[src/rtl/fifo_rr_arbiter_pkg.sv]
// Shared definitions for the weighted round-robin FIFO drain stage.
package fifo_rr_arbiter_pkg;

  // Drain FSM states.
  typedef enum logic [1:0] {
    ST_IDLE  = 2'd0,
    ST_RUN   = 2'd1,
    ST_STALL = 2'd2
  } state_t;

  // Width of a source index for n sources (at least one bit).
  function automatic int src_width(input int n);
    return (n <= 2) ? 1 : $clog2(n);
  endfunction

endpackage

[src/rtl/fifo_rr_arbiter_rr_pick.sv]
// Round-robin priority search: first eligible index after ptr, wrapping to 0.
// The current pointer itself is searched last, so a lone eligible source is
// always found again.
module fifo_rr_arbiter_rr_pick #(
  parameter int NUM_IN = 4,
  parameter int SRC_W  = 2
) (
  input  logic [NUM_IN-1:0] eligible,
  input  logic [SRC_W-1:0]  ptr,
  output logic [SRC_W-1:0]  grant_idx,
  output logic              grant_valid
);

  // Walk from the lowest priority (ptr itself) up to ptr+1 so the last hit wins.
  always_comb begin
    // NOTE: every output gets a default before the loop; otherwise a path that
    // finds no eligible source would leave it unassigned and infer a latch.
    grant_idx   = '0;
    grant_valid = 1'b0;
    for (int k = NUM_IN; k >= 1; k--) begin
      if (eligible[(int'(ptr) + k) % NUM_IN]) begin
        grant_idx   = SRC_W'((int'(ptr) + k) % NUM_IN);
        grant_valid = 1'b1;
      end
    end
  end

endmodule

[src/rtl/fifo_rr_arbiter.sv]
// Drains NUM_IN upstream FIFOs in weighted round-robin order into one
// downstream FIFO, tagging each forwarded word with its source index.
// Pop in cycle N, write in cycle N+1; one word per cycle sustained.
module fifo_rr_arbiter
  import fifo_rr_arbiter_pkg::*;
#(
  parameter int NUM_IN     = 4,
  parameter int DATA_WIDTH = 4,
  parameter int MAX_BURST  = 2,
  parameter int SRC_W      = src_width(NUM_IN)
) (
  input  logic                         clk,
  input  logic                         rst,
  input  logic [NUM_IN-1:0]            buf_empty_in,
  input  logic [NUM_IN*DATA_WIDTH-1:0] buf_out_in,
  output logic [NUM_IN-1:0]            rd_en_out,
  input  logic                         almost_full_down,
  input  logic                         buf_full_down,
  output logic                         wr_en_down,
  output logic [DATA_WIDTH-1:0]        data_down,
  output logic [SRC_W-1:0]             src_id,
  output logic                         active
);

  state_t            state;
  logic [SRC_W-1:0]  ptr;
  logic [3:0]        burst_cnt;
  logic              cur_valid;   // ptr names a source that has actually been popped

  logic [NUM_IN-1:0] eligible;
  logic              any_elig;
  logic              throttle;
  logic              keep;
  logic              pick_valid;
  logic [SRC_W-1:0]  pick_idx;
  logic [SRC_W-1:0]  grant_sel;
  logic              grant_ok;
  logic              pop;

  assign eligible = ~buf_empty_in;
  assign any_elig = |eligible;
  assign throttle = almost_full_down | buf_full_down;

  // Stay on the current source until it empties or its burst allowance is used.
  assign keep      = cur_valid && eligible[ptr] && (burst_cnt < 4'(MAX_BURST - 1));
  assign grant_sel = keep ? ptr : pick_idx;
  assign grant_ok  = keep | pick_valid;
  assign pop       = (state == ST_RUN) && !throttle && grant_ok;
  assign active    = (state == ST_RUN);

  fifo_rr_arbiter_rr_pick #(
    .NUM_IN (NUM_IN),
    .SRC_W  (SRC_W)
  ) u_rr_pick (
    .eligible    (eligible),
    .ptr         (ptr),
    .grant_idx   (pick_idx),
    .grant_valid (pick_valid)
  );

  // One-hot pop strobe to the granted upstream FIFO.
  always_comb begin
    rd_en_out = '0;
    if (pop) rd_en_out[grant_sel] = 1'b1;
  end

  // Word popped last cycle is on its FIFO's buf_out now; select it by src_id.
  always_comb begin
    data_down = '0;
    if (wr_en_down) data_down = buf_out_in[src_id*DATA_WIDTH +: DATA_WIDTH];
  end

  // FSM, grant pointer/burst bookkeeping and the registered write strobe.
  always_ff @(posedge clk) begin
    // NOTE: sequential state uses non-blocking assignments so every register
    // here sees pre-edge values regardless of statement order.
    if (rst) begin
      state      <= ST_IDLE;
      ptr        <= '0;
      burst_cnt  <= '0;
      cur_valid  <= 1'b0;
      wr_en_down <= 1'b0;
      src_id     <= '0;
    end else begin
      wr_en_down <= pop;
      if (pop) begin
        src_id    <= grant_sel;
        cur_valid <= 1'b1;
        if (keep) begin
          burst_cnt <= burst_cnt + 4'd1;
        end else begin
          ptr       <= grant_sel;
          burst_cnt <= '0;
        end
      end

      case (state)
        ST_IDLE:  if (any_elig) state <= throttle ? ST_STALL : ST_RUN;
        ST_RUN: begin
          if (throttle)      state <= ST_STALL;
          else if (!any_elig) state <= ST_IDLE;
        end
        ST_STALL: if (!throttle) state <= any_elig ? ST_RUN : ST_IDLE;
        default:  state <= ST_IDLE;
      endcase
    end
  end

endmodule
[config.mk]
export PLATFORM = asap7
export DESIGN_NAME = fifo_rr_arbiter
export DESIGN_NICKNAME = d
export VERILOG_FILES = /design/src/rtl/fifo_rr_arbiter_pkg.sv /design/src/rtl/fifo_rr_arbiter_rr_pick.sv /design/src/rtl/fifo_rr_arbiter.sv
export SDC_FILE = /design/constraint.sdc
export NUM_CORES = 1
export LEC_CHECK = 0
export BUFFER_PORTS_ARGS = -buffer_cell BUFx2_ASAP7_75t_R
export CELL_PAD_IN_SITES_DETAIL_PLACEMENT = 1
export CELL_PAD_IN_SITES_GLOBAL_PLACEMENT = 2
export CORE_MARGIN = 1
export CORE_UTILIZATION = 30
export CORNER = TC
export DETAILED_ROUTE_END_ITERATION = 7
export GPL_TIMING_DRIVEN = 0
export PLACE_DENSITY = 0.95
export SYNTH_ARGS = -nofsm -noshare
export SYNTH_HDL_FRONTEND = slang
export SYNTH_HIERARCHICAL = 1
export SYNTH_MINIMUM_KEEP_SIZE = 0
export SYNTH_SLANG_ARGS = --single-unit
[constraint.sdc]
# times in ps, capacitances in fF
create_clock -name clk -period 585 [get_ports clk]
set_input_delay 146.25 -clock clk [delete_from_list [all_inputs] [get_ports clk]]
set_output_delay 146.25 -clock clk [all_outputs]
set_load 0.5 [all_outputs]
==> report_table.html, run 1 <==
<table>
<tr><th>Metric</th><th>Value</th></tr>
<tr><th colspan="2">Yosys</th></tr>
<tr><td>Library cell with the largest summed area after synthesis</td><td>DFFHQNx1_ASAP7_75t_R</td></tr>
<tr><td>Flip-flop and latch count after synthesis</td><td>9</td></tr>
<tr><td>Mean instance size in the synthesized netlist</td><td>0.108 um^2</td></tr>
<tr><td>Dominant synthesized flop cell</td><td>DFFHQNx1_ASAP7_75t_R</td></tr>
<tr><td>Cell area after synthesis</td><td>12.0 um^2</td></tr>
<tr><td>Count of mapped cells out of synthesis</td><td>111</td></tr>
<tr><td>Share of the synthesized area in the top cell type</td><td>22.0%</td></tr>
<tr><td>Post-synthesis simple-gate area fraction</td><td>30.6%</td></tr>
<tr><td>Dominant combinational cell family by area after synthesis</td><td>compound AO/OA/AOI/OAI gates</td></tr>
<tr><td>XOR/XNOR Fraction of Synth Area</td><td>0%</td></tr>
<tr><td>Async set or reset register ratio after synthesis</td><td>0%</td></tr>
<tr><td>Largest cells by area after synthesis</td><td>DFFHQNx1_ASAP7_75t_R, OA211x2_ASAP7_75t_R, AND2x2_ASAP7_75t_R</td></tr>
<tr><td>Synthesized net count</td><td>135</td></tr>
<tr><td>Total number of yosys warnings</td><td>33</td></tr>
<tr><td>Library cells used by synthesis</td><td>27</td></tr>
<tr><td>Adder-Cell Fraction of Synth Area</td><td>0%</td></tr>
<tr><td>Sequential element share of the synthesized area</td><td>22.0%</td></tr>
<tr><td>Share of the synthesized area in compound gates (AO/OA/AOI/OAI)</td><td>37.7%</td></tr>
<tr><th colspan="2">Critical path</th></tr>
<tr><td>Register-to-register path setup slack</td><td>320 ps</td></tr>
<tr><td>Data arrival time of the worst path</td><td>389 ps</td></tr>
<tr><td>Path type of the worst setup path</td><td>primary input to output pin</td></tr>
<tr><td>Highest cell delay on the worst timing path</td><td>29 ps</td></tr>
<tr><td>Cell type group with the largest total delay on the critical path</td><td>compound AO/OA/AOI/OAI gates</td></tr>
<tr><td>Worst Path Buf+Inv</td><td>4</td></tr>
<tr><td>Startpoint class of the critical path</td><td>primary input</td></tr>
<tr><td>CP Data Required Time</td><td>439 ps</td></tr>
<tr><td>Highest-delay cell along the critical path</td><td>AO32x1_ASAP7_75t_R</td></tr>
<tr><td>Endpoint class of the critical path</td><td>output pin</td></tr>
<tr><td>Biggest fanout along the worst timing path</td><td>5</td></tr>
<tr><td>CP cell instances</td><td>BUFx2 -&gt; INVx1 -&gt; AND2x2 -&gt; AO21x1 -&gt; AO32x1 -&gt; AO21x2 -&gt; INVx1 -&gt; AOI221x1 -&gt; AOI21x1 -&gt; AND3x1 -&gt; BUFx2</td></tr>
<tr><th colspan="2">Pwr</th></tr>
<tr><td>Switching part of the total</td><td>27.5%</td></tr>
<tr><td>Sw power</td><td>12.2 uW</td></tr>
<tr><td>Highest ir drop seen on vdd</td><td>0.000758 V</td></tr>
<tr><td>Pwr/cell area</td><td>2750 nW/um^2</td></tr>
<tr><td>Part of the power in registers</td><td>43.4%</td></tr>
<tr><td>Total power after layout</td><td>44.5 uW</td></tr>
<tr><td>Combinational fraction of design power</td><td>26.9%</td></tr>
<tr><td>Clock network power share</td><td>29.7%</td></tr>
<tr><td>Leakage power of the design</td><td>14.9 nW</td></tr>
<tr><td>Internal power component</td><td>32.2 uW</td></tr>
<tr><th colspan="2">Timing</th></tr>
<tr><td>Min Tclk post-route</td><td>535 ps</td></tr>
<tr><td>Final clock period utilization by the worst path</td><td>91.4%</td></tr>
<tr><td>Hold Violations, Final</td><td>0</td></tr>
<tr><td>Headroom to the max-slew limit</td><td>84.3%</td></tr>
<tr><td>Actual slew at the worst max-slew pin</td><td>50.1 ps</td></tr>
<tr><td>Achievable Freq</td><td>1870 MHz</td></tr>
<tr><td>Final number of max-transition violations</td><td>0</td></tr>
<tr><td>Final count of negative-setup-slack endpoints</td><td>0</td></tr>
<tr><td>Clock skew</td><td>1.88 ps</td></tr>
<tr><td>Setup repair after global routing missed its margin</td><td>false</td></tr>
<tr><td>Setup TNS Final</td><td>0 ps</td></tr>
<tr><th colspan="2">Cells and area</th></tr>
<tr><td>Post-layout net count</td><td>175</td></tr>
<tr><td>Number of antenna cells inserted</td><td>0</td></tr>
<tr><td>Growth of design area from synthesis to finish</td><td>35.0%</td></tr>
<tr><td>Final standard cell count with taps included and fillers excluded</td><td>196</td></tr>
<tr><td>Share of layout cells above drive strength 1</td><td>58.0%</td></tr>
<tr><td>Layout Utilization</td><td>41.5%</td></tr>
<tr><th colspan="2">Route</th></tr>
<tr><td>Initial drt markers</td><td>14</td></tr>
<tr><td>First drt pass iteration count</td><td>4</td></tr>
<tr><td>Total via count after detailed routing</td><td>1061</td></tr>
<tr><td>Remaining antenna violation count</td><td>0</td></tr>
<tr><td>DRC</td><td>0</td></tr>
<tr><td>Wire length per cell after detailed routing</td><td>1.49 um</td></tr>
<tr><td>Vias/cell</td><td>5.41</td></tr>
<tr><td>Total detailed-routing wirelength</td><td>292 um</td></tr>
<tr><th colspan="2">Global route</th></tr>
<tr><td>GRT Overall Usage</td><td>5.58%</td></tr>
<tr><td>Largest net degree at the start of global routing</td><td>11</td></tr>
<tr><td>Vias in the first global route</td><td>1137</td></tr>
<tr><td>Global-route wire length before repair</td><td>493 um</td></tr>
<tr><td>Sum of overflow across all layers after global routing</td><td>0</td></tr>
<tr><th colspan="2">Place</th></tr>
<tr><td>Global placer's final weighted congestion</td><td>0.510</td></tr>
<tr><td>Number of I/O port buffers</td><td>35</td></tr>
<tr><td>Dpl hpwl</td><td>257 um</td></tr>
<tr><td>Placed instance count</td><td>192</td></tr>
<tr><th colspan="2">Hold path</th></tr>
<tr><td>Worst hold-check path type</td><td>register to register</td></tr>
<tr><th colspan="2">Floorplan</th></tr>
<tr><td>Die height</td><td>8.31 um</td></tr>
<tr><td>Die area</td><td>69.1 um^2</td></tr>
<tr><td>Effective utilization at floorplan</td><td>30.7%</td></tr>
<tr><td>Core area</td><td>38.9 um^2</td></tr>
<tr><td>Boundary pin count</td><td>36</td></tr>
<tr><td>Die width</td><td>8.31 um</td></tr>
<tr><td>Count of standard-cell rows</td><td>23</td></tr>
<tr><th colspan="2">Clocking</th></tr>
<tr><td>Clock latency on the worst-skew pair</td><td>38 ps</td></tr>
<tr><td>Number of buffers added by the clock tree synthesis step</td><td>3</td></tr>
<tr><td>Setup Fix Bufs, Post-CTS</td><td>0</td></tr>
<tr><td>Root cell of the clock tree</td><td>BUFx2_ASAP7_75t_R</td></tr>
<tr><td>Number of buffers added to fix hold violations after cts</td><td>0</td></tr>
<tr><td>CTS tree</td><td>built</td></tr>
<tr><td>Clock tree sinks</td><td>9</td></tr>
<tr><td>Maximum clock path buffer count</td><td>2</td></tr>
<tr><td>Resize count post-CTS</td><td>0</td></tr>
<tr><td>Depth of the CTS H-tree</td><td>1</td></tr>
<tr><td>Clock-pin transition on the worst setup and hold timing paths</td><td>18 ps</td></tr>
<tr><th colspan="2">Job</th></tr>
<tr><td>MaxCap Viol Count</td><td>0</td></tr>
<tr><th colspan="2">Outcome</th></tr>
<tr><td>Status</td><td>complete, no violations</td></tr>
</table>
==> stage by stage <==
step           hold slack (ps)  setup WS [ps]  cell area [um^2]
2_1_floorplan             70.0            108              12.0
3_3_place_gp              72.2           58.6              15.8
3_5_place_dp              72.7           49.2              15.8
4_1_cts                   72.8           49.1              16.1
5_1_grt                   75.5           39.2              16.1
6_report                  72.2           50.2              16.1
==> flip-flops by register name, summed over array words and instances (netlist names) <==
register / count
src_id: 2
ptr: 2
wr_en_down: 1
cur_valid: 1
state: 2
burst_cnt: 1
==> worst reg2reg max path, delay by kind of cell (launching register included) <==
family | cells | stage delay (ps)
DFF | 1 | 69
and+or+nand+nor | 1 | 35
buffers and inverters | 1 | 32
AOI/OAI and AO/OA | 4 | 118
==> kinds of logic (layout without fill, tap and decap cells) <==
logic type | after synthesis | count (layout)
flops | 9 | 9
simple gates | 39 | 39
buf+inv | 23 | 62
compound gates | 40 | 40
==> synthesized netlist by cell type (2+ instances only) <==
| cell type | count |
|---|---|
| AO21x2_ASAP7_75t_R | 3 |
| OA21x2_ASAP7_75t_R | 3 |
| AO22x2_ASAP7_75t_R | 2 |
| INVx2_ASAP7_75t_R | 4 |
| AO32x1_ASAP7_75t_R | 2 |
| NOR2x1_ASAP7_75t_R | 4 |
| OR2x2_ASAP7_75t_R | 5 |
| AOI221x1_ASAP7_75t_R | 2 |
| OR4x1_ASAP7_75t_R | 2 |
| NAND2x1_ASAP7_75t_R | 5 |
| AND3x2_ASAP7_75t_R | 2 |
| AO21x1_ASAP7_75t_R | 13 |
| INVx1_ASAP7_75t_R | 16 |
| AND3x1_ASAP7_75t_R | 4 |
| AOI21x1_ASAP7_75t_R | 3 |
| OA211x2_ASAP7_75t_R | 10 |
| DFFHQNx1_ASAP7_75t_R | 9 |
| AND2x2_ASAP7_75t_R | 13 |
==> final cells by class <==
type,count,area [um^2]
buffer,1,0.0729
tap,46,1.34
fill,299,22.8
timing repair buffer,35,2.55
inverter,22,1.09
multi-input combinational,79,8.16
sequential,9,2.62
clock buffer,4,0.292
==> final timing paths <==
kind                   start            to  cells after the start
min reg2reg        cur_valid     cur_valid                      2
min                cur_valid     cur_valid                      2
max          buf_empty_in[3]  rd_en_out[0]                     11
max reg2reg           ptr[0]     src_id[1]                      6
==> power groups by stage <==
| stage | Sequential (mW) | Combinational, mW | Clock (mW) |
|---|---|---|---|
| floorplan | 0.0199 | 0.00798 | 0 |
| global placement | 0.0199 | 0.0117 | 0 |
| detailed placement | 0.0199 | 0.0120 | 0 |
| CTS | 0.0193 | 0.0121 | 0.0134 |
| global route | 0.0193 | 0.0126 | 0.0144 |
| finish | 0.0193 | 0.0120 | 0.0132 |
==> cell usage in the layout, fill, tap and decap left out, types with 2 or more instances in the layout <==
| cell type | count |
|---|---|
| AO21x2_ASAP7_75t_R | 3 |
| AOI221x1_ASAP7_75t_R | 2 |
| AND2x2_ASAP7_75t_R | 13 |
| OA211x2_ASAP7_75t_R | 10 |
| OR4x1_ASAP7_75t_R | 2 |
| DFFHQNx1_ASAP7_75t_R | 9 |
| INVx1_ASAP7_75t_R | 16 |
| AND3x2_ASAP7_75t_R | 2 |
| NOR2x1_ASAP7_75t_R | 4 |
| AO32x1_ASAP7_75t_R | 2 |
| AOI21x1_ASAP7_75t_R | 3 |
| AND3x1_ASAP7_75t_R | 4 |
| INVx2_ASAP7_75t_R | 4 |
| AO21x1_ASAP7_75t_R | 13 |
| OR2x2_ASAP7_75t_R | 5 |
| OA21x2_ASAP7_75t_R | 3 |
| NAND2x1_ASAP7_75t_R | 5 |
| AO22x2_ASAP7_75t_R | 2 |
| BUFx2_ASAP7_75t_R | 40 |
==> layer usage <==
metal	global-route usage, %	routed length (um)	vias up
M1	-	-	465
M2	10.7	110	528
M3	12.3	142	55
M4	1.52	26	13
M5	2.50	12	0
M6	0	0	0
M7	0	0	-
Note: power is estimated with default switching activity, not from simulation.
==> inputs of run 2 (changes only) <==
--- a/config.mk
+++ b/config.mk
@@ -6,10 +6,11 @@
 export NUM_CORES = 1
 export LEC_CHECK = 0
 export BUFFER_PORTS_ARGS = -buffer_cell BUFx2_ASAP7_75t_R
-export CELL_PAD_IN_SITES_DETAIL_PLACEMENT = 1
-export CELL_PAD_IN_SITES_GLOBAL_PLACEMENT = 2
+export CELL_PAD_IN_SITES_DETAIL_PLACEMENT = 0
+export CELL_PAD_IN_SITES_GLOBAL_PLACEMENT = 1
+export CORE_ASPECT_RATIO = 0.6
 export CORE_MARGIN = 1
-export CORE_UTILIZATION = 30
+export CORE_UTILIZATION = 38
 export CORNER = TC
 export DETAILED_ROUTE_END_ITERATION = 7
 export GPL_TIMING_DRIVEN = 0
==> report_table.html, run 2 (synthesis results as in run 1) <==
<table>
<tr><th>Metric</th><th>Value</th></tr>
<tr><th colspan="2">Outcome</th></tr>
<tr><td>Status</td><td>complete, no violations</td></tr>
<tr><th colspan="2">Place</th></tr>
<tr><td>Post-detailed-placement cell area</td><td>15.4 um^2</td></tr>
<tr><td>Dpl hpwl</td><td>247 um</td></tr>
<tr><td>Number of I/O port buffers</td><td>35</td></tr>
<tr><td>Placed instance count</td><td>176</td></tr>
<tr><td>Dpl ws</td><td>54.9 ps</td></tr>
<tr><td>Global placer's final weighted congestion</td><td>0.540</td></tr>
<tr><th colspan="2">Cells and area</th></tr>
<tr><td>Growth of design area from synthesis to finish</td><td>31.1%</td></tr>
<tr><td>Most used cells in the layout excluding fill and tap cells</td><td>BUFx2_ASAP7_75t_R, INVx1_ASAP7_75t_R, AND2x2_ASAP7_75t_R, AO21x1_ASAP7_75t_R, OA211x2_ASAP7_75t_R</td></tr>
<tr><td>Number of antenna cells inserted</td><td>0</td></tr>
<tr><td>Post-layout net count</td><td>175</td></tr>
<tr><td>Share of layout cells above drive strength 1</td><td>58.0%</td></tr>
<tr><td>Number of filler instances in the final layout</td><td>177</td></tr>
<tr><td>Area of the multi-input gates</td><td>8.16 um^2</td></tr>
<tr><td>FF/Latch Area</td><td>2.62 um^2</td></tr>
<tr><td>Final standard cell count with taps included and fillers excluded</td><td>180</td></tr>
<tr><td>Post-Layout Inst Area</td><td>15.7 um^2</td></tr>
<tr><td>Top Registers</td><td>ptr x2, src_id x2, state x2</td></tr>
<tr><td>Most common library cell in the layout ignoring fill and taps</td><td>BUFx2_ASAP7_75t_R</td></tr>
<tr><th colspan="2">Clocking</th></tr>
<tr><td>CTS tree</td><td>built</td></tr>
<tr><td>Clock-pin transition on the worst setup and hold timing paths</td><td>19 ps</td></tr>
<tr><td>Number of buffers added to fix hold violations after cts</td><td>0</td></tr>
<tr><td>Maximum clock path buffer count</td><td>2</td></tr>
<tr><td>Depth of the CTS H-tree</td><td>1</td></tr>
<tr><td>Number of buffers added by the clock tree synthesis step</td><td>3</td></tr>
<tr><td>Resize count post-CTS</td><td>0</td></tr>
<tr><td>Root cell of the clock tree</td><td>BUFx2_ASAP7_75t_R</td></tr>
<tr><td>Clock latency on the worst-skew pair</td><td>39 ps</td></tr>
<tr><td>Setup Fix Bufs, Post-CTS</td><td>0</td></tr>
<tr><td>Clock tree sinks</td><td>9</td></tr>
<tr><th colspan="2">Critical path</th></tr>
<tr><td>Worst Setup SP</td><td>buf_empty_in[3]</td></tr>
<tr><td>Cell type group with the largest total delay on the critical path</td><td>compound AO/OA/AOI/OAI gates</td></tr>
<tr><td>Startpoint class of the critical path</td><td>primary input</td></tr>
<tr><td>Crit path to</td><td>rd_en_out[0]</td></tr>
<tr><td>Biggest fanout along the worst timing path</td><td>5</td></tr>
<tr><td>FF-to-FF path depth</td><td>6</td></tr>
<tr><td>Data arrival time of the worst path</td><td>386 ps</td></tr>
<tr><td>Highest-delay cell along the critical path</td><td>AO32x1_ASAP7_75t_R</td></tr>
<tr><td>Worst Path Buf+Inv</td><td>4</td></tr>
<tr><td>Endpoint class of the critical path</td><td>output pin</td></tr>
<tr><td>Path type of the worst setup path</td><td>primary input to output pin</td></tr>
<tr><td>Register-to-register path setup slack</td><td>319 ps</td></tr>
<tr><td>CP cell instances</td><td>BUFx2 -&gt; INVx1 -&gt; AND2x2 -&gt; AO21x1 -&gt; AO32x1 -&gt; AO21x2 -&gt; INVx1 -&gt; AOI221x1 -&gt; AOI21x1 -&gt; AND3x1 -&gt; BUFx2</td></tr>
<tr><td>Critical path depth</td><td>11</td></tr>
<tr><td>Highest cell delay on the worst timing path</td><td>30 ps</td></tr>
<tr><td>R2R Path Start</td><td>ptr[0]</td></tr>
<tr><td>CP Data Required Time</td><td>439 ps</td></tr>
<tr><td>Destination of the worst register-to-register timing path</td><td>ptr[1]</td></tr>
<tr><th colspan="2">Timing</th></tr>
<tr><td>Final clock period utilization by the worst path</td><td>91.0%</td></tr>
<tr><td>Final number of max-transition violations</td><td>0</td></tr>
<tr><td>Min Tclk post-route</td><td>532 ps</td></tr>
<tr><td>Final count of negative-setup-slack endpoints</td><td>0</td></tr>
<tr><td>Clock skew</td><td>2.11 ps</td></tr>
<tr><td>Setup repair after global routing missed its margin</td><td>false</td></tr>
<tr><td>Achievable Freq</td><td>1880 MHz</td></tr>
<tr><td>Setup TNS Final</td><td>0 ps</td></tr>
<tr><td>Fin worst setup slack</td><td>52.8 ps</td></tr>
<tr><td>Headroom to the max-slew limit</td><td>84.5%</td></tr>
<tr><td>Actual slew at the worst max-slew pin</td><td>49.5 ps</td></tr>
<tr><td>Hold Violations, Final</td><td>0</td></tr>
<tr><th colspan="2">Pwr</th></tr>
<tr><td>Combinational fraction of design power</td><td>26.8%</td></tr>
<tr><td>Clock network power share</td><td>30.2%</td></tr>
<tr><td>Internal power component</td><td>32.2 uW</td></tr>
<tr><td>Pwr/cell area</td><td>2860 nW/um^2</td></tr>
<tr><td>Total power after layout</td><td>44.9 uW</td></tr>
<tr><td>Switching part of the total</td><td>28.2%</td></tr>
<tr><td>Part of the power in registers</td><td>42.9%</td></tr>
<tr><td>Leakage power of the design</td><td>14.9 nW</td></tr>
<tr><td>Sw power</td><td>12.7 uW</td></tr>
<tr><td>Highest ir drop seen on vdd</td><td>0.000683 V</td></tr>
<tr><th colspan="2">Floorplan</th></tr>
<tr><td>Count of standard-cell rows</td><td>15</td></tr>
<tr><td>Effective utilization at floorplan</td><td>41.1%</td></tr>
<tr><td>Core area</td><td>29.1 um^2</td></tr>
<tr><td>Boundary pin count</td><td>36</td></tr>
<tr><td>Die area</td><td>58.6 um^2</td></tr>
<tr><td>Die width</td><td>9.24 um</td></tr>
<tr><td>Die height</td><td>6.35 um</td></tr>
<tr><th colspan="2">Hold path</th></tr>
<tr><td>Worst hold-check path type</td><td>register to register</td></tr>
<tr><th colspan="2">Route</th></tr>
<tr><td>Total via count after detailed routing</td><td>1175</td></tr>
<tr><td>WL M3</td><td>122 um</td></tr>
<tr><td>Wire length per cell after detailed routing</td><td>1.60 um</td></tr>
<tr><td>Vias/cell</td><td>6.53</td></tr>
<tr><td>First drt pass iteration count</td><td>3</td></tr>
<tr><td>Sum of routed wire segments on M2</td><td>117 um</td></tr>
<tr><td>Remaining antenna violation count</td><td>0</td></tr>
<tr><td>Initial drt markers</td><td>8</td></tr>
<tr><td>Total detailed-routing wirelength</td><td>288 um</td></tr>
<tr><td>DRC</td><td>0</td></tr>
<tr><td>Length of routed M4 wiring</td><td>23 um</td></tr>
<tr><th colspan="2">Global route</th></tr>
<tr><td>GRT Overall Usage</td><td>6.05%</td></tr>
<tr><td>Global-route wire length before repair</td><td>462 um</td></tr>
<tr><td>Vias in the first global route</td><td>1136</td></tr>
<tr><td>Sum of overflow across all layers after global routing</td><td>0</td></tr>
<tr><td>Largest net degree at the start of global routing</td><td>11</td></tr>
<tr><th colspan="2">Job</th></tr>
<tr><td>MaxCap Viol Count</td><td>0</td></tr>
</table>
run 2: through the flow:
| stage | utilization, % | hold WS (ps) |
|---|---|---|
| detailed placement | 52.9 | 73.0 |
| CTS | 53.9 | 73.1 |
| floorplan | - | 70.0 |
| global placement | 52.9 | 72.1 |
| finish | 53.9 | 72.6 |
| global route | 53.9 | 75.1 |
run 2: worst min-delay path by stage:
stage	startpoint	endpoint	depth (start not counted)
after global routing	cur_valid	cur_valid	2
after global placement	cur_valid	cur_valid	2
after floorplan	cur_valid	cur_valid	2
final	cur_valid	cur_valid	2
after detailed placement	cur_valid	cur_valid	2
after CTS	cur_valid	cur_valid	2
run 2: power by group through the flow:
stage               clock (mW)  sequential, mW  combinational (mW)
finish                  0.0136          0.0193              0.0120
global route            0.0146          0.0192              0.0125
CTS                     0.0135          0.0193              0.0120
detailed placement           0          0.0199              0.0119
global placement             0          0.0199              0.0117
floorplan                    0          0.0199             0.00798
run 2: cell type report:
| class | instances | area share (%) |
|---|---|---|
| flip-flops and latches | 9 | 16.7 |
| repair buffers | 35 | 16.3 |
| plain buffers | 1 | 0.465 |
| well taps | 30 | 5.58 |
| clock buffers | 4 | 1.86 |
| inverters | 22 | 6.98 |
| multi-input cells | 79 | 52.1 |
run 2: per-layer routing:
layer	vias up	track usage [%]	part of all wire, %
M1	465	-	-
M2	601	14.2	41
M3	76	10.1	42
M4	33	2.22	8.0
M5	0	3.37	8.7
M6	0	0	0
M7	-	0	0
run 2: worst min-delay path, cell delays in order (launching register included):
cell	delay, ps
DFFHQNx1_ASAP7_75t_R	49
INVx1_ASAP7_75t_R	13
OA21x2_ASAP7_75t_R	25
==> inputs of run 3 (changes only) <==
--- a/config.mk
+++ b/config.mk
@@ -15,6 +15,7 @@
 export DETAILED_ROUTE_END_ITERATION = 7
 export GPL_TIMING_DRIVEN = 0
 export PLACE_DENSITY = 0.95
+export REMOVE_ABC_BUFFERS = 1
 export SYNTH_ARGS = -nofsm -noshare
 export SYNTH_HDL_FRONTEND = slang
 export SYNTH_HIERARCHICAL = 1
==> report_table.html, run 3 (synthesis results as in run 1) <==
<table>
<tr><th>Metric</th><th>Value</th></tr>
<tr><th colspan="2">Outcome</th></tr>
<tr><td>Status</td><td>complete, no violations</td></tr>
<tr><th colspan="2">Timing</th></tr>
<tr><td>Achievable Freq</td><td>1880 MHz</td></tr>
<tr><td>Min Tclk post-route</td><td>531 ps</td></tr>
<tr><td>Clock skew</td><td>2.76 ps</td></tr>
<tr><td>Final clock period utilization by the worst path</td><td>90.8%</td></tr>
<tr><td>Final count of negative-setup-slack endpoints</td><td>0</td></tr>
<tr><td>Fin worst setup slack</td><td>53.6 ps</td></tr>
<tr><td>Hold Violations, Final</td><td>0</td></tr>
<tr><td>Actual slew at the worst max-slew pin</td><td>77.3 ps</td></tr>
<tr><td>Setup TNS Final</td><td>0 ps</td></tr>
<tr><td>Final number of max-transition violations</td><td>0</td></tr>
<tr><td>Worst hold-check slack</td><td>72.9 ps</td></tr>
<tr><td>Headroom to the max-slew limit</td><td>75.8%</td></tr>
<tr><td>Setup repair after global routing missed its margin</td><td>false</td></tr>
<tr><th colspan="2">Clocking</th></tr>
<tr><td>Number of buffers added by the clock tree synthesis step</td><td>3</td></tr>
<tr><td>Resize count post-CTS</td><td>0</td></tr>
<tr><td>Maximum clock path buffer count</td><td>2</td></tr>
<tr><td>CTS tree</td><td>built</td></tr>
<tr><td>Number of buffers added to fix hold violations after cts</td><td>0</td></tr>
<tr><td>Setup Fix Bufs, Post-CTS</td><td>0</td></tr>
<tr><td>Clock tree sinks</td><td>9</td></tr>
<tr><td>Clock latency on the worst-skew pair</td><td>40 ps</td></tr>
<tr><td>Clock-pin transition on the worst setup and hold timing paths</td><td>19 ps</td></tr>
<tr><td>Root cell of the clock tree</td><td>BUFx2_ASAP7_75t_R</td></tr>
<tr><td>Depth of the CTS H-tree</td><td>1</td></tr>
<tr><th colspan="2">Critical path</th></tr>
<tr><td>Data arrival time of the worst path</td><td>385 ps</td></tr>
<tr><td>Highest-delay cell along the critical path</td><td>AO32x1_ASAP7_75t_R</td></tr>
<tr><td>Endpoint class of the critical path</td><td>output pin</td></tr>
<tr><td>Startpoint class of the critical path</td><td>primary input</td></tr>
<tr><td>CP Data Required Time</td><td>439 ps</td></tr>
<tr><td>CP cell instances</td><td>BUFx2 -&gt; INVx1 -&gt; AND2x2 -&gt; AO21x1 -&gt; AO32x1 -&gt; AO21x2 -&gt; INVx1 -&gt; AOI221x1 -&gt; AOI21x1 -&gt; AND3x1 -&gt; BUFx2</td></tr>
<tr><td>Worst Setup SP</td><td>buf_empty_in[3]</td></tr>
<tr><td>Worst Path Buf+Inv</td><td>4</td></tr>
<tr><td>Biggest fanout along the worst timing path</td><td>5</td></tr>
<tr><td>Path type of the worst setup path</td><td>primary input to output pin</td></tr>
<tr><td>Cell type group with the largest total delay on the critical path</td><td>compound AO/OA/AOI/OAI gates</td></tr>
<tr><td>Critical path depth</td><td>11</td></tr>
<tr><td>Highest cell delay on the worst timing path</td><td>29 ps</td></tr>
<tr><td>R2R Path Start</td><td>ptr[0]</td></tr>
<tr><td>FF-to-FF path depth</td><td>6</td></tr>
<tr><th colspan="2">Hold path</th></tr>
<tr><td>Worst hold-check path type</td><td>register to register</td></tr>
<tr><td>Number of cells traversed by the worst hold path</td><td>2</td></tr>
<tr><td>Hold Crit Start</td><td>cur_valid</td></tr>
<tr><th colspan="2">Pwr</th></tr>
<tr><td>Sw power</td><td>12.6 uW</td></tr>
<tr><td>Part of the power in registers</td><td>43.2%</td></tr>
<tr><td>Combinational fraction of design power</td><td>26.5%</td></tr>
<tr><td>Clock network power share</td><td>30.3%</td></tr>
<tr><td>Highest ir drop seen on vdd</td><td>0.000555 V</td></tr>
<tr><td>Internal power component</td><td>32.2 uW</td></tr>
<tr><td>Total power after layout</td><td>44.8 uW</td></tr>
<tr><td>Switching part of the total</td><td>28.2%</td></tr>
<tr><td>Pwr/cell area</td><td>2870 nW/um^2</td></tr>
<tr><td>Leakage power of the design</td><td>14.7 nW</td></tr>
<tr><th colspan="2">Route</th></tr>
<tr><td>Remaining antenna violation count</td><td>0</td></tr>
<tr><td>Initial drt markers</td><td>21</td></tr>
<tr><td>Wire length per cell after detailed routing</td><td>1.54 um</td></tr>
<tr><td>Total via count after detailed routing</td><td>1133</td></tr>
<tr><td>First drt pass iteration count</td><td>3</td></tr>
<tr><td>DRC</td><td>0</td></tr>
<tr><td>Vias/cell</td><td>6.33</td></tr>
<tr><td>Total detailed-routing wirelength</td><td>275 um</td></tr>
<tr><th colspan="2">Place</th></tr>
<tr><td>Global placer's final weighted congestion</td><td>0.519</td></tr>
<tr><td>Post-detailed-placement cell area</td><td>15.3 um^2</td></tr>
<tr><td>Dpl hpwl</td><td>235 um</td></tr>
<tr><td>Dpl ws</td><td>55.4 ps</td></tr>
<tr><td>Number of I/O port buffers</td><td>35</td></tr>
<tr><th colspan="2">Cells and area</th></tr>
<tr><td>Post-layout net count</td><td>174</td></tr>
<tr><td>Most used cells in the layout excluding fill and tap cells</td><td>BUFx2_ASAP7_75t_R, INVx1_ASAP7_75t_R, AND2x2_ASAP7_75t_R, AO21x1_ASAP7_75t_R, OA211x2_ASAP7_75t_R</td></tr>
<tr><td>Most common library cell in the layout ignoring fill and taps</td><td>BUFx2_ASAP7_75t_R</td></tr>
<tr><td>Post-Layout Inst Area</td><td>15.6 um^2</td></tr>
<tr><td>Share of layout cells above drive strength 1</td><td>57.7%</td></tr>
<tr><td>Top Registers</td><td>ptr x2, src_id x2, state x2</td></tr>
<tr><td>Number of filler instances in the final layout</td><td>162</td></tr>
<tr><td>Growth of design area from synthesis to finish</td><td>30.5%</td></tr>
<tr><td>Number of antenna cells inserted</td><td>0</td></tr>
<tr><th colspan="2">Global route</th></tr>
<tr><td>Vias in the first global route</td><td>1062</td></tr>
<tr><td>Largest net degree at the start of global routing</td><td>11</td></tr>
<tr><td>Global-route wire length before repair</td><td>452 um</td></tr>
<tr><td>GRT Overall Usage</td><td>5.97%</td></tr>
<tr><td>Sum of overflow across all layers after global routing</td><td>0</td></tr>
<tr><th colspan="2">Floorplan</th></tr>
<tr><td>Die height</td><td>6.35 um</td></tr>
<tr><td>Count of standard-cell rows</td><td>15</td></tr>
<tr><td>Die area</td><td>58.6 um^2</td></tr>
<tr><td>Effective utilization at floorplan</td><td>41.1%</td></tr>
<tr><td>Core area</td><td>29.1 um^2</td></tr>
<tr><td>Boundary pin count</td><td>36</td></tr>
<tr><td>Die width</td><td>9.24 um</td></tr>
<tr><th colspan="2">Job</th></tr>
<tr><td>MaxCap Viol Count</td><td>0</td></tr>
</table>
-- run 3: per-layer routing --
metal | global-route usage, % | wire length (um) | vias up
M1 | - | - | 463
M4 | 2.42 | 23 | 28
M5 | 2.49 | 17 | 0
M6 | 0 | 0 | 0
M7 | 0 | 0 | -
M3 | 11.0 | 120 | 84
M2 | 13.4 | 113 | 558
-- run 3: power by group through the flow --
stage	registers, mW	logic (mW)	clock network (mW)
final	0.0193	0.0119	0.0136
after global routing	0.0194	0.0124	0.0145
after CTS	0.0193	0.0118	0.0137
after detailed placement	0.0200	0.0118	0
after global placement	0.0200	0.0116	0
after floorplan	0.0199	0.00787	0
-- run 3: stage by stage --
| step | utilization [%] | instances |
|---|---|---|
| after floorplan | - | 110 |
| after global placement | 52.6 | 175 |
| after detailed placement | 52.6 | 175 |
| after CTS | 53.6 | 179 |
| after global routing | 53.6 | 179 |
| final | 53.6 | 179 |
-- run 3: final timing paths --
check,endpoint,slack (ps)
worst max register to register,src_id[1],319
worst min-delay path,cur_valid,73
worst max-delay path,rd_en_out[0],54
worst min register to register,cur_valid,73
-- run 3: final cells by class --
cell class	count	area (um^2)	area share, %
sequential	9	2.62	16.8
multi-input combinational	79	8.16	52.3
timing repair buffer	35	2.55	16.4
clock buffer	4	0.292	1.87
inverter	22	1.09	7.01
tap	30	0.875	5.61
-- run 3: worst min-delay path, delay by kind of cell (launching register included) --
kind,cells,cell delay [ps]
flip-flops,1,49
AO/OA/AOI/OAI,1,25
buffers and inverters,1,13
